## src/rtl/branch_predictor.sv

```systemverilog
// -----------------------------------------------------------------------------
// branch_predictor_pkg / branch_predictor
//
// Fetch-side branch predictor: a direct-mapped BTB where every entry holds a
// valid bit, a tag, a target address and a 2-bit saturating counter.
//
// The fetch PC is looked up and the result is registered into bpred_o one cycle
// later. That record travels down the pipe to the exe-stage prediction checker.
// Resolved branches reported by exe train the table.
//
// Ports
//   clk_i          clock
//   rst_i          synchronous reset, active-high
//   fetch_valid_i  fetch PC valid this cycle
//   stall_i        fetch stalled; bpred_o holds its value
//   pc_fetch_i     fetch PC; index = pc[IDX_W+1:2], tag = pc[IDX_W+2 +: TAG_W]
//   upd_valid_i    exe reports a resolved conditional branch or JALR
//   upd_pc_i       PC of the resolved instruction
//   upd_taken_i    resolved decision, 1 = taken
//   upd_target_i   resolved target address
//   bpred_o        prediction for the PC fetched in the previous cycle
//   ready_o        table initialised; predictions are meaningful
// -----------------------------------------------------------------------------
package branch_predictor_pkg;

  localparam int ADDR_W = 40;

  typedef logic [ADDR_W-1:0] addr_pc_t;

  typedef enum logic {
    NOT_TAKEN = 1'b0,
    TAKEN     = 1'b1
  } decision_t;

  typedef struct packed {
    logic      is_branch;
    decision_t decision;
    addr_pc_t  pred_addr;
  } branch_pred_t;

endpackage

module branch_predictor
  import branch_predictor_pkg::*;
#(
  parameter int ENTRIES = 64,
  parameter int TAG_W   = 8
) (
  input  logic         clk_i,
  input  logic         rst_i,
  input  logic         fetch_valid_i,
  input  logic         stall_i,
  input  addr_pc_t     pc_fetch_i,
  input  logic         upd_valid_i,
  input  addr_pc_t     upd_pc_i,
  input  logic         upd_taken_i,
  input  addr_pc_t     upd_target_i,
  output branch_pred_t bpred_o,
  output logic         ready_o
);

  localparam int IDX_W = $clog2(ENTRIES);

  typedef enum logic {
    INIT,
    READY
  } state_t;

  state_t             state_q, state_d;
  logic [IDX_W-1:0]   idx_cnt, idx_cnt_d;

  // Table storage
  logic [ENTRIES-1:0] valid_q;
  logic [TAG_W-1:0]   tag_mem    [ENTRIES];
  addr_pc_t           target_mem [ENTRIES];
  logic [1:0]         ctr_mem    [ENTRIES];

  // ---------------------------------------------------------------------------
  // Init FSM: walks every index once, clearing the valid bit, before going READY.
  // ---------------------------------------------------------------------------
  always_comb begin
    // NOTE: every signal driven here gets a default first, so no path leaves it
    // unassigned and no latch is inferred.
    state_d   = state_q;
    idx_cnt_d = idx_cnt;
    case (state_q)
      INIT: begin
        idx_cnt_d = idx_cnt + 1'b1;
        if (idx_cnt == IDX_W'(ENTRIES - 1)) begin
          state_d   = READY;
          idx_cnt_d = '0;
        end
      end
      READY:   state_d = READY;
      default: state_d = INIT;
    endcase
  end

  always_ff @(posedge clk_i) begin
    // NOTE: sequential state uses non-blocking assignments so every register
    // samples the pre-edge values regardless of statement order.
    if (rst_i) begin
      state_q <= INIT;
      idx_cnt <= '0;
    end else begin
      state_q <= state_d;
      idx_cnt <= idx_cnt_d;
    end
  end

  assign ready_o = (state_q == READY);

  // ---------------------------------------------------------------------------
  // Lookup
  // ---------------------------------------------------------------------------
  logic [IDX_W-1:0] fetch_idx;
  logic [TAG_W-1:0] fetch_tag;
  logic             fetch_hit;
  branch_pred_t     lookup;

  assign fetch_idx = pc_fetch_i[IDX_W+1:2];
  assign fetch_tag = pc_fetch_i[IDX_W+2 +: TAG_W];
  // Valid bits are stale until the init walk completes, so gate hits on READY.
  assign fetch_hit = (state_q == READY) && valid_q[fetch_idx] &&
                     (tag_mem[fetch_idx] == fetch_tag);

  always_comb begin
    lookup           = '0;
    lookup.is_branch = fetch_hit;
    lookup.decision  = (fetch_hit && ctr_mem[fetch_idx][1]) ? TAKEN : NOT_TAKEN;
    // A hit always forwards the stored target; decision tells the checker
    // whether the branch is expected to go there or fall through.
    lookup.pred_addr = fetch_hit ? target_mem[fetch_idx] : pc_fetch_i + addr_pc_t'(4);
  end

  // Tables are read with the pre-edge contents, so a lookup and an update to
  // the same index in one cycle return the old entry (no bypass).
  always_ff @(posedge clk_i) begin
    if (rst_i) begin
      bpred_o <= '0;
    end else if (!stall_i) begin
      bpred_o <= fetch_valid_i ? lookup : '0;
    end
  end

  // ---------------------------------------------------------------------------
  // Training
  // ---------------------------------------------------------------------------
  logic [IDX_W-1:0] upd_idx;
  logic [TAG_W-1:0] upd_tag;
  logic             upd_en;
  logic             upd_hit;
  logic             wr_ctr, wr_target, wr_alloc;
  logic [1:0]       ctr_new;

  assign upd_idx = upd_pc_i[IDX_W+1:2];
  assign upd_tag = upd_pc_i[IDX_W+2 +: TAG_W];
  assign upd_en  = upd_valid_i && (state_q == READY) && !rst_i;
  assign upd_hit = valid_q[upd_idx] && (tag_mem[upd_idx] == upd_tag);

  always_comb begin
    wr_ctr    = 1'b0;
    wr_target = 1'b0;
    wr_alloc  = 1'b0;
    ctr_new   = ctr_mem[upd_idx];
    if (upd_en) begin
      if (upd_hit) begin
        wr_ctr = 1'b1;
        if (upd_taken_i) begin
          wr_target = 1'b1;
          if (ctr_mem[upd_idx] != 2'd3) ctr_new = ctr_mem[upd_idx] + 2'd1;
        end else if (ctr_mem[upd_idx] != 2'd0) begin
          ctr_new = ctr_mem[upd_idx] - 2'd1;
        end
      end else if (upd_taken_i) begin
        // Allocate (evicting whatever lived at this index) as weakly taken.
        wr_alloc  = 1'b1;
        wr_ctr    = 1'b1;
        wr_target = 1'b1;
        ctr_new   = 2'd2;
      end
    end
  end

  // Valid bits are cleared by the init walk rather than by rst_i directly, so
  // reset stays a single-cycle event and the walk covers every index.
  always_ff @(posedge clk_i) begin
    if (state_q == INIT) begin
      valid_q[idx_cnt] <= 1'b0;
    end else if (wr_alloc) begin
      valid_q[upd_idx] <= 1'b1;
    end
  end

  // NOTE: the tag/target/counter arrays are deliberately not reset; they are
  // only ever observed through a set valid bit, so they can map to plain RAM.
  always_ff @(posedge clk_i) begin
    if (wr_alloc)  tag_mem[upd_idx]    <= upd_tag;
    if (wr_target) target_mem[upd_idx] <= upd_target_i;
    if (wr_ctr)    ctr_mem[upd_idx]    <= ctr_new;
  end

  // Update PC bits outside index and tag carry no information for training.
  logic unused_upd_pc_bits;
  assign unused_upd_pc_bits = ^{upd_pc_i[1:0], upd_pc_i[ADDR_W-1:IDX_W+2+TAG_W]};

endmodule

```

## config.mk

```make
export PLATFORM = asap7
export DESIGN_NAME = branch_predictor
export DESIGN_NICKNAME = d
export VERILOG_FILES = /design/src/rtl/branch_predictor.sv
export SDC_FILE = /design/constraint.sdc
export NUM_CORES = 2
export LEC_CHECK = 0
export BUFFER_PORTS_ARGS = -buffer_cell BUFx2_ASAP7_75t_R
export CAP_MARGIN = 20
export CORE_UTILIZATION = 50
export CORNER = WC
export CTS_CLUSTER_SIZE = 30
export DETAILED_ROUTE_END_ITERATION = 8
export PLACE_DENSITY = 0.73
export SLEW_MARGIN = 10
export SYNTH_ARGS = -nofsm -noshare
export SYNTH_HDL_FRONTEND = slang
export SYNTH_SLANG_ARGS = --single-unit
```

## constraint.sdc

```tcl
# times in ps, capacitances in fF
create_clock -name clk_i -period 987 [get_ports clk_i]
set_clock_uncertainty 20 [all_clocks]
set_input_delay 148.05 -clock clk_i [delete_from_list [all_inputs] [get_ports clk_i]]
set_output_delay 148.05 -clock clk_i [all_outputs]
set_load 3 [all_outputs]
```

## asap7_excerpts/config.mk

```make
# Excerpt of asap7/config.mk
# The design's config.mk overrides what is set with ?=.
export DONT_USE_CELLS          = *x1p*_ASAP7* *xp*_ASAP7*
export DONT_USE_CELLS          += SDF* ICG*
export MIN_ROUTING_LAYER       ?= M2
export MIN_CLK_ROUTING_LAYER   ?= M4
export MAX_ROUTING_LAYER       ?= M7
```

## asap7_excerpts/tech.lef

```lef
# Excerpt of asap7/lef/asap7_tech_1x_201209.lef
LAYER M1
  TYPE ROUTING ;
  DIRECTION VERTICAL ;
  PITCH 0.036 ;
  WIDTH 0.018 ;
END M1
LAYER M2
  TYPE ROUTING ;
  DIRECTION HORIZONTAL ;
  WIDTH 0.018 ;
  PITCH 0.045 0.036 ;
END M2
LAYER M3
  TYPE ROUTING ;
  DIRECTION VERTICAL ;
  PITCH 0.036 ;
  WIDTH 0.018 ;
END M3
LAYER M4
  TYPE ROUTING ;
  DIRECTION HORIZONTAL ;
  PITCH 0.048 ;
  WIDTH 0.024 ;
END M4
LAYER M5
  TYPE ROUTING ;
  DIRECTION VERTICAL ;
  PITCH 0.048 ;
  WIDTH 0.024 ;
END M5
LAYER M6
  TYPE ROUTING ;
  DIRECTION HORIZONTAL ;
  PITCH 0.064 ;
  WIDTH 0.032 ;
END M6
LAYER M7
  TYPE ROUTING ;
  DIRECTION VERTICAL ;
  PITCH 0.064 ;
  WIDTH 0.032 ;
  TYPE ROUTING ;
  DIRECTION VERTICAL ;
END M7
# Excerpt of asap7/lef/asap7sc7p5t_28_R_1x_220121a.lef
SITE asap7sc7p5t
  CLASS CORE ;
  SIZE 0.054 BY 0.270 ;
END asap7sc7p5t
```

## asap7_excerpts/setRC.tcl

```tcl
# Excerpt of asap7/setRC.tcl
# Resistance in kohm and capacitance in fF, per um of wire. Final timing uses extracted values instead.
set_layer_rc -layer M2 -resistance 4.62311E-02 -capacitance 1.84542E-01
set_layer_rc -layer M3 -resistance 3.63251E-02 -capacitance 1.53955E-01
set_layer_rc -layer M4 -resistance 2.03083E-02 -capacitance 1.89434E-01
set_layer_rc -layer M5 -resistance 1.93005E-02 -capacitance 1.71593E-01
set_layer_rc -layer M6 -resistance 1.18619E-02 -capacitance 1.76146E-01
set_layer_rc -layer M7 -resistance 1.25311E-02 -capacitance 1.47030E-01
set_wire_rc -signal -resistance 3.23151E-02 -capacitance 1.73323E-01
set_wire_rc -clock -resistance 5.13971E-02 -capacitance 1.44549E-01
```

## asap7_excerpts/cells.lib

```liberty
/* An excerpt, not the whole library; the values are those that the flow read. It holds, for a
   selection of cell families, the type with the most instances after synthesis. It also covers part
   of the worst setup path after synthesis. Delay tables are given for some arcs of that path. Where
   several tables fit an arc's edges, the slowest sets its delay; tables that set no delay on this
   path are left out. The other tables are samples, cut to their first index points. Units and
   nominal conditions, the same in each file, are given once. Other cells, attributes and tables are
   omitted. */
/* asap7/lib/NLDM/asap7sc7p5t_AO_RVT_SS_nldm_211120.lib.gz */
library (asap7sc7p5t_AO_RVT_SS_nldm_211120) {
  delay_model : table_lookup;
  capacitive_load_unit (1,ff);
  leakage_power_unit : "1pW";
  time_unit : "1ps";
  voltage_unit : "1V";
  nom_temperature : 100;
  nom_voltage : 0.63;
  operating_conditions (PVT_0P63V_100C) {
    process : 1;
    temperature : 100;
    voltage : 0.63;
  }
  lu_table_template (delay_template_7x7_x1) {
    variable_1 : input_net_transition;
    variable_2 : total_output_net_capacitance;
  }
  cell (AO21x1_ASAP7_75t_R) {
    area : 0.08748;
    leakage_power () {
      value : 1595.57;
    }
    pin (Y) {
      direction : output;
      function : "(A1 * A2) + (B)";
    }
    pin (A1) {
      direction : input;
      capacitance : 0.514506;
      rise_capacitance : 0.514506;
      fall_capacitance : 0.50706;
    }
    pin (A2) {
      direction : input;
      capacitance : 0.528252;
      rise_capacitance : 0.528014;
      fall_capacitance : 0.528252;
    }
    pin (B) {
      direction : input;
      capacitance : 0.529141;
      rise_capacitance : 0.525341;
      fall_capacitance : 0.529141;
    }
  }
  cell (AOI22x1_ASAP7_75t_R) {
    area : 0.1458;
    pin (Y) {
      direction : output;
      function : "(!A1 * !B1) + (!A1 * !B2) + (!A2 * !B1) + (!A2 * !B2)";
      timing () {
        related_pin : "A2";
        timing_sense : negative_unate;
        timing_type : combinational;
        when : "(A1 * !B1 * B2)";
        cell_rise (delay_template_7x7_x1) {
          index_1 ("5, 10, 20, 40, 80, 160, 320");
          index_2 ("0.72, 1.44, 2.88, 5.76, 11.52, 23.04, 46.08");
          values ( \
            "16.8887, 21.6333, 30.92, 49.2574, 85.7349, 158.611, 304.214", \
            "18.1625, 22.9459, 32.3497, 50.6356, 87.1759, 160.069, 305.688", \
            "21.0395, 25.8535, 35.1798, 53.6467, 90.2224, 163.051, 308.628", \
            "26.5364, 31.9826, 41.4506, 60.0123, 96.2331, 169.244, 314.788", \
            "33.6112, 40.911, 52.9793, 72.7937, 108.91, 181.986, 327.162", \
            "42.9582, 52.4274, 68.1761, 94.5699, 135.673, 207.997, 353.034", \
            "55.0834, 67.6325, 88.4689, 123.096, 177.265, 260.365, 404.478" \
          );
        }
      }
    }
    pin (A1) {
      direction : input;
      capacitance : 0.987656;
      rise_capacitance : 0.987656;
      fall_capacitance : 0.974567;
    }
    pin (A2) {
      direction : input;
      capacitance : 1.12209;
      rise_capacitance : 1.12209;
      fall_capacitance : 1.12164;
    }
    pin (B1) {
      direction : input;
      capacitance : 0.901128;
      rise_capacitance : 0.901128;
      fall_capacitance : 0.89825;
    }
    pin (B2) {
      direction : input;
      capacitance : 1.03835;
      rise_capacitance : 1.02874;
      fall_capacitance : 1.03835;
    }
  }
}
/* asap7/lib/NLDM/asap7sc7p5t_INVBUF_RVT_SS_nldm_220122.lib.gz */
library (asap7sc7p5t_INVBUF_RVT_SS_nldm_211120) {
  cell (BUFx2_ASAP7_75t_R) {
    area : 0.0729;
    leakage_power () {
      value : 1885.9;
    }
    pin (Y) {
      direction : output;
      function : "A";
    }
    pin (A) {
      direction : input;
      capacitance : 0.5065;
      rise_capacitance : 0.5065;
      fall_capacitance : 0.506375;
    }
  }
}
/* asap7/lib/NLDM/asap7sc7p5t_OA_RVT_SS_nldm_211120.lib.gz */
library (asap7sc7p5t_OA_RVT_SS_nldm_211120) {
  lu_table_template (delay_template_7x7_x1) {
    variable_1 : input_net_transition;
    variable_2 : total_output_net_capacitance;
  }
  cell (OA211x2_ASAP7_75t_R) {
    area : 0.11664;
    leakage_power () {
      value : 2244.72;
    }
    pin (Y) {
      direction : output;
      function : "(A1 * B * C) + (A2 * B * C)";
    }
    pin (A1) {
      direction : input;
      capacitance : 0.452518;
      rise_capacitance : 0.450054;
      fall_capacitance : 0.452518;
    }
    pin (A2) {
      direction : input;
      capacitance : 0.481403;
      rise_capacitance : 0.481403;
      fall_capacitance : 0.480953;
    }
    pin (B) {
      direction : input;
      capacitance : 0.364942;
      rise_capacitance : 0.364942;
      fall_capacitance : 0.359935;
    }
    pin (C) {
      direction : input;
      capacitance : 0.375156;
      rise_capacitance : 0.375156;
      fall_capacitance : 0.368269;
    }
  }
  cell (OAI22x1_ASAP7_75t_R) {
    area : 0.1458;
    pin (Y) {
      direction : output;
      function : "(!A1 * !A2) + (!B1 * !B2)";
      timing () {
        related_pin : "B1";
        timing_sense : negative_unate;
        timing_type : combinational;
        when : "(A1 * !A2 * !B2)";
        cell_fall (delay_template_7x7_x1) {
          index_1 ("5, 10, 20, 40, 80, 160, 320");
          index_2 ("0.72, 1.44, 2.88, 5.76, 11.52, 23.04, 46.08");
          values ( \
            "13.1085, 16.3108, 22.6472, 35.2395, 60.3483, 110.516, 210.766", \
            "14.5645, 17.783, 24.1205, 36.7253, 61.8305, 111.985, 212.241", \
            "17.2844, 20.5125, 26.8169, 39.4759, 64.6198, 114.753, 215.036", \
            "21.6874, 25.4473, 32.1983, 44.8904, 69.9776, 120.198, 220.48", \
            "28.1924, 32.8856, 40.9587, 55.2386, 80.6211, 130.955, 231.162", \
            "37.0159, 43.4213, 53.9178, 71.5331, 101.198, 152.649, 252.856", \
            "48.9061, 57.4757, 71.6553, 95.325, 132.397, 192.337, 296.733" \
          );
        }
      }
    }
    pin (A1) {
      direction : input;
      capacitance : 0.986373;
      rise_capacitance : 0.978498;
      fall_capacitance : 0.986373;
    }
    pin (A2) {
      direction : input;
      capacitance : 1.12479;
      rise_capacitance : 1.12479;
      fall_capacitance : 1.12278;
    }
    pin (B1) {
      direction : input;
      capacitance : 0.900174;
      rise_capacitance : 0.900174;
      fall_capacitance : 0.897666;
    }
    pin (B2) {
      direction : input;
      capacitance : 1.03847;
      rise_capacitance : 1.03847;
      fall_capacitance : 1.02743;
    }
  }
}
/* asap7/lib/NLDM/asap7sc7p5t_SEQ_RVT_SS_nldm_220123.lib */
library (asap7sc7p5t_SEQ_RVT_SS_nldm_220123) {
  power_lut_template (passive_power_template_7x1) {
    variable_1 : input_transition_time;
  }
  cell (DFFHQNx1_ASAP7_75t_R) {
    area : 0.2916;
    leakage_power () {
      value : 3148.24;
    }
    pin (QN) {
      direction : output;
      function : "IQN";
    }
    pin (CLK) {
      direction : input;
      capacitance : 0.446638;
      rise_capacitance : 0.446567;
      fall_capacitance : 0.446638;
      internal_power () {
        when : "(!D * !QN)";
        fall_power (passive_power_template_7x1) {
          index_1 ("5, 10, 20");
          values ( \
            "0.451302, 0.449199, 0.445102" \
          );
        }
      }
    }
    pin (D) {
      direction : input;
      capacitance : 0.524726;
      rise_capacitance : 0.524726;
      fall_capacitance : 0.518657;
    }
    ff (IQN,IQNN) {
      clocked_on : "CLK";
      next_state : "!D";
    }
  }
}
/* asap7/lib/NLDM/asap7sc7p5t_SIMPLE_RVT_SS_nldm_211120.lib.gz */
library (asap7sc7p5t_SIMPLE_RVT_SS_nldm_211120) {
  lu_table_template (delay_template_7x7_x1) {
    variable_1 : input_net_transition;
    variable_2 : total_output_net_capacitance;
  }
  cell (NAND2x2_ASAP7_75t_R) {
    area : 0.1458;
    pin (Y) {
      direction : output;
      function : "(!A) + (!B)";
      timing () {
        related_pin : "B";
        timing_sense : negative_unate;
        timing_type : combinational;
        cell_rise (delay_template_7x7_x1) {
          index_1 ("5, 10, 20, 40, 80, 160, 320");
          index_2 ("1.44, 2.88, 5.76, 11.52, 23.04, 46.08, 92.16");
          values ( \
            "12.5531, 17.464, 26.9056, 45.491, 82.4488, 156.264, 303.832", \
            "14.2328, 19.1879, 28.5666, 47.2106, 84.1938, 158.037, 305.62", \
            "17.7064, 22.496, 32.0957, 50.7864, 87.796, 161.614, 309.143", \
            "23.2688, 29.5775, 39.4848, 58.0699, 95.0399, 168.9, 316.62", \
            "31.0298, 39.5017, 52.8463, 73.075, 109.878, 183.916, 331.318", \
            "41.5587, 53.3511, 71.7059, 99.4374, 140.659, 214.052, 361.348", \
            "56.8336, 72.1431, 97.1598, 135.037, 192.07, 276.073, 422.826" \
          );
        }
      }
    }
    pin (A) {
      direction : input;
      capacitance : 1.79122;
      rise_capacitance : 1.79122;
      fall_capacitance : 1.73033;
    }
    pin (B) {
      direction : input;
      capacitance : 1.91095;
      rise_capacitance : 1.91095;
      fall_capacitance : 1.90864;
    }
  }
}
```

# == Use of the excerpt's cells after synthesis ==
# synth_cells_by_type
cell,count,area_um2
AO21x1,3511,307.142
DFFHQNx1,3313,966.071
BUFx2,1854,135.157
OA211x2,1635,190.706
OAI22x1,52,7.582
AOI22x1,31,4.520
NAND2x2,4,0.583
types not in the excerpt (43),8832,777.522
total,19232,2389.283

# == Cell delays on the worst setup path before layout ==
# Ideal clock, no wire load.
# synth_path_start
kind,input -> register
port_arrival_ps,148.0
# synth_arcs
cell,pins,edges,input_slew_ps,output_load_fF,cell_delay_ps,t_out_ps
BUFx6f,A to Y,fall to fall,0.0,11.37,30.5,178.6
BUFx12f,A to Y,fall to fall,26.2,8.83,33.0,211.6
AND2x2,A to Y,fall to fall,15.7,4.03,41.3,253.0
NAND2x2,B to Y,fall to rise,27.8,3.26,26.6,279.5
BUFx2,A to Y,rise to rise,34.0,8.14,57.3,336.8
OAI22x1,B1 to Y,rise to fall,63.0,0.52,24.3,361.1
OR4x1,D to Y,fall to fall,26.3,1.12,64.2,425.3
AOI22x1,A2 to Y,fall to rise,26.7,0.51,21.4,446.7
AND4x1,C to Y,rise to rise,28.8,0.86,48.9,495.6
XNOR2x2,B to Y,rise to fall,25.0,0.43,53.4,549.0
OR5x1,C to Y,fall to fall,13.9,0.95,71.2,620.3
BUFx4f,A to Y,fall to fall,28.7,6.34,39.8,660.1
NOR2x2,B to Y,fall to rise,23.2,2.64,21.5,681.7
BUFx6f,A to Y,rise to rise,28.4,7.42,34.5,716.2
AND3x1,B to Y,rise to rise,24.0,1.12,41.6,757.7
BUFx6f,A to Y,rise to rise,26.1,15.09,42.5,800.2
BUFx12f,A to Y,rise to rise,41.9,5.12,32.9,833.2
OA21x2,A1 to Y,rise to rise,14.2,0.52,29.5,862.6
# synth_capture
arrival_time_ps,862.6
t_required_ps,938.8
slack_ps,76.2

==> summary.txt <==
Final layout
  • Post-layout util: 51.8%
  • N_diodes: 0
  • Share of layout cells above drive strength 1: 30.2%
  • Final Cell Area: 2460 sq um
  • P&R area growth vs syn: 3.15%
  • Layout Nets: 18.7k

Clocking
  • Setup Buffers After CTS: 0
  • Clock Path Buffers: 4
  • Post-CTS sizing: 0
  • CTS buffer count: 184
  • Clk sinks: 3313
  • CTS tree: done
  • Worst skew pair latency: 192 ps
  • H-tree Lvls: 4
  • Hold_buf cts: 20
  • Root buffer selected by CTS: BUFx16f
  • CTS clk-pin slew, worst paths: 21 ps

Floorplan
  • Die span in x: 71.1 um
  • IO Pins: 169
  • Initial Util: 50.2%
  • Die Height: 71.1 um
  • Area of the core: 4760 sq um
  • Full die area: 5060 sq um
  • Cell Rows: 255

Synthesis
  • Synthesized flop and latch total: 3313
  • Compound-cell area share of the yosys netlist: 29.6%
  • Syn nets: 19.4k
  • Post-synthesis share of cell area spent on full adders, half adders and majority gates: 0%
  • Simple-gate share of the synthesized area: 20.6%
  • Yosys cell types: 50
  • Syn avg cell area: 0.124 sq um
  • Synth top area cells: DFFHQNx1, AO21x1, OA211x2, NOR2x1, AND2x2
  • Synth area leader: DFFHQNx1
  • Largest family of logic cells by synthesized area: compound AO/OA/AOI/OAI gates
  • Synth warn: 1
  • Syn Inst Count: 19.2k
  • Synthesized area: 2390 sq um
  • Area share of the largest cell type after synthesis: 40.4%
  • Post-synthesis sequential area ratio: 40.4%
  • Xor/xnor share of the synthesized area: 0.376%

Route
  • Via density: 9.29
  • Routed wl M4: 12500 um
  • Antenna Nets Post-Route: 0
  • DRC violations left: 0
  • DR iter-0 viols: 5489
  • Routed WL per cell: 3.67 um
  • Via count: 181k
  • WL M3: 33100 um
  • Routed length on M2: 23000 um
  • Drt total wl: 71400 um
  • DR pass1 iterations: 6
  • Top layer reached by signal wires: M6

Timing
  • Worst rel slew slack: 5.93%
  • Fin. max-slew vios: 0
  • Period utilization: 90.5%
  • Max Clk Rate: 1120 MHz
  • Tmin final: 893 ps
  • RSZ-0062 raised after global routing: no
  • Least-Margin Pin Slew: 301 ps
  • Hold Fails Final Rpt: 0
  • Setup Viol. Count Final: 0

Power
  • Power Dens Cells: 2670 nW/um^2
  • Leakage power: 33800 nW
  • VDD IR-drop max: 1810 uV
  • Final Power: 6.58 mW

Critical path
  • CP max FO: 49
  • Worst r2r dst: tag_mem[26][3]
  • Crit path capture: tag_mem[50][5]
  • R2R depth: 14
  • CP Class: input port to register
  • WP data arrival: 1045 ps
  • CP endpoint kind: register
  • Crit path launch type: input port
  • CP startpoint: upd_pc_i[3]
  • Reg2reg start: tag_mem[55][1]
  • Reg2reg setup slack: 112 ps
  • WP data required: 1139 ps

GRT
  • Grt ovf: 0
  • Vias in the first global route: 150k
  • Global-route wire length before repair: 98800 um
  • GRT Overall Usage: 16.1%
  • Largest net degree at the start of global routing: 82

Job
  • Max cap viols: 0

Placed design
  • DP Wirelength: 46600 um
  • Cell Area, Placed: 2360 sq um
  • GPL Wtd Cong: 0.669
  • IO Port Bufs: 142

Status
  • Run status: complete, no violations

Worst hold path
  • Class of the tightest hold or removal check: input port to register
[Yosys cell counts, drive strengths merged]
cell type,count
AOI221,2
AO22,34
AOI21,18
AO31,11
NAND3,4
OA222,45
XOR2,33
INV,1355
OA33,29
AO33,7
OR4,48
OA211,1635
OA221,1
AND4,29
OA31,3
AND5,10
AO32,104
AND2,1559
DFFHQN,3313
OA22,64
AND3,237
AO211,1
BUF,1989
AO222,3
NAND2,1340
AOI211,3
AOI22,31
OAI22,52
OAI21,681
OR2,100
NOR3,1
OA21,651
XNOR2,23
OR3,644
NOR2,1623
AO21,3511
AO221,36
OR5,2
[worst min-delay path by stage]
stage / startpoint / to / slack [ps] / cells after the start
after floorplan: valid_q[57] / valid_q[57] / 59 / 1
after global placement: valid_q[60] / valid_q[60] / 62 / 1
after detailed placement: valid_q[57] / valid_q[57] / 64 / 1
after CTS: upd_target_i[16] / target_mem[13][16] / 3 / 2
after global routing: pc_fetch_i[1] / bpred_o[1] / 20 / 4
final: upd_target_i[27] / target_mem[59][27] / 32 / 2
[final cells by class]
type                    instances  area, sq um
fillers                     23300         2290
multi-input cells           12600         1210
flip-flops and latches       3313          966
repair buffers               1133          106
clock buffers                 274         95.4
inverters                    1355         59.7
well taps                     767         22.4
clock inverters                49         6.82
[through the flow]
step | setup slack [ps] | setup TNS, ps | cells | hold slack, ps
floorplan | 76.2 | 0 | 19200 | 58.9
global placement | -43.6 | -13724 | 19100 | 61.6
detailed placement | -49.7 | -17400 | 19100 | 63.9
CTS | 127 | 0 | 19500 | 2.57
global route | 110 | 0 | 19500 | 20.5
finish | 94.0 | 0 | 19500 | 31.7
[logic make-up after synthesis]
kind of cell | count (synthesis)
and+or+nand+nor | 5597
AOI/OAI and AO/OA | 6922
xor gates and xnor gates | 56
DFF | 3313
buffers and inverters | 3344
[state kept, by name, summed over array words and instances, names as in the netlist]
register    cells
bpred_o        42
ctr_mem       128
idx_cnt         6
ready_o         1
tag_mem       512
target_mem   2560
valid_q        64
[power breakdown]
part	total, mW	leakage, nW	internal [mW]	switching [mW]
logic	0.562	21600	0.214	0.326
registers	3.15	9980	3.13	0.00248
clock network	2.88	2200	1.72	1.15
[layer usage]
metal | GRT usage, % | up-vias
M1 | - | 63500
M2 | 37.6 | 99200
M3 | 32.0 | 16500
M4 | 5.59 | 1598
M5 | 3.88 | 63
M6 | 0 | 0
M7 | 0 | -
[critical path, cell delays in order]
cell	delay, ps
BUFx5	45
BUFx3	59
NOR2x1	37
NAND2x1	35
BUFx3	63
OA22x2	51
AND4x1	61
OAI22x1	24
OR4x1	68
XOR2x2	43
OR5x1	94
NOR2x2	25
BUFx6f	31
BUFx6f	61
BUFx2	93
OAI21x1	27
OA21x2	38
[cells in the final DEF (no fill, tap or decap), types with 48 or more instances in the layout]
cell,netlist,final
AO32x1,104,104
BUFx24,0,186
AND3x1,237,237
OAI21x1,681,681
DFFHQNx1,3313,3313
OAI22x1,52,52
BUFx2,1854,670
BUFx3,75,162
OR4x1,48,48
AO21x1,3511,3511
NOR2x1,1620,1620
NAND2x1,1336,1336
OA21x2,651,651
OR2x2,100,100
OR3x1,643,643
OA211x2,1635,1635
OA22x2,64,64
BUFx6f,11,208
BUFx5,0,117
AND2x2,1558,1558
INVx1,1353,1345
Power figures use the tool's default switching activity.
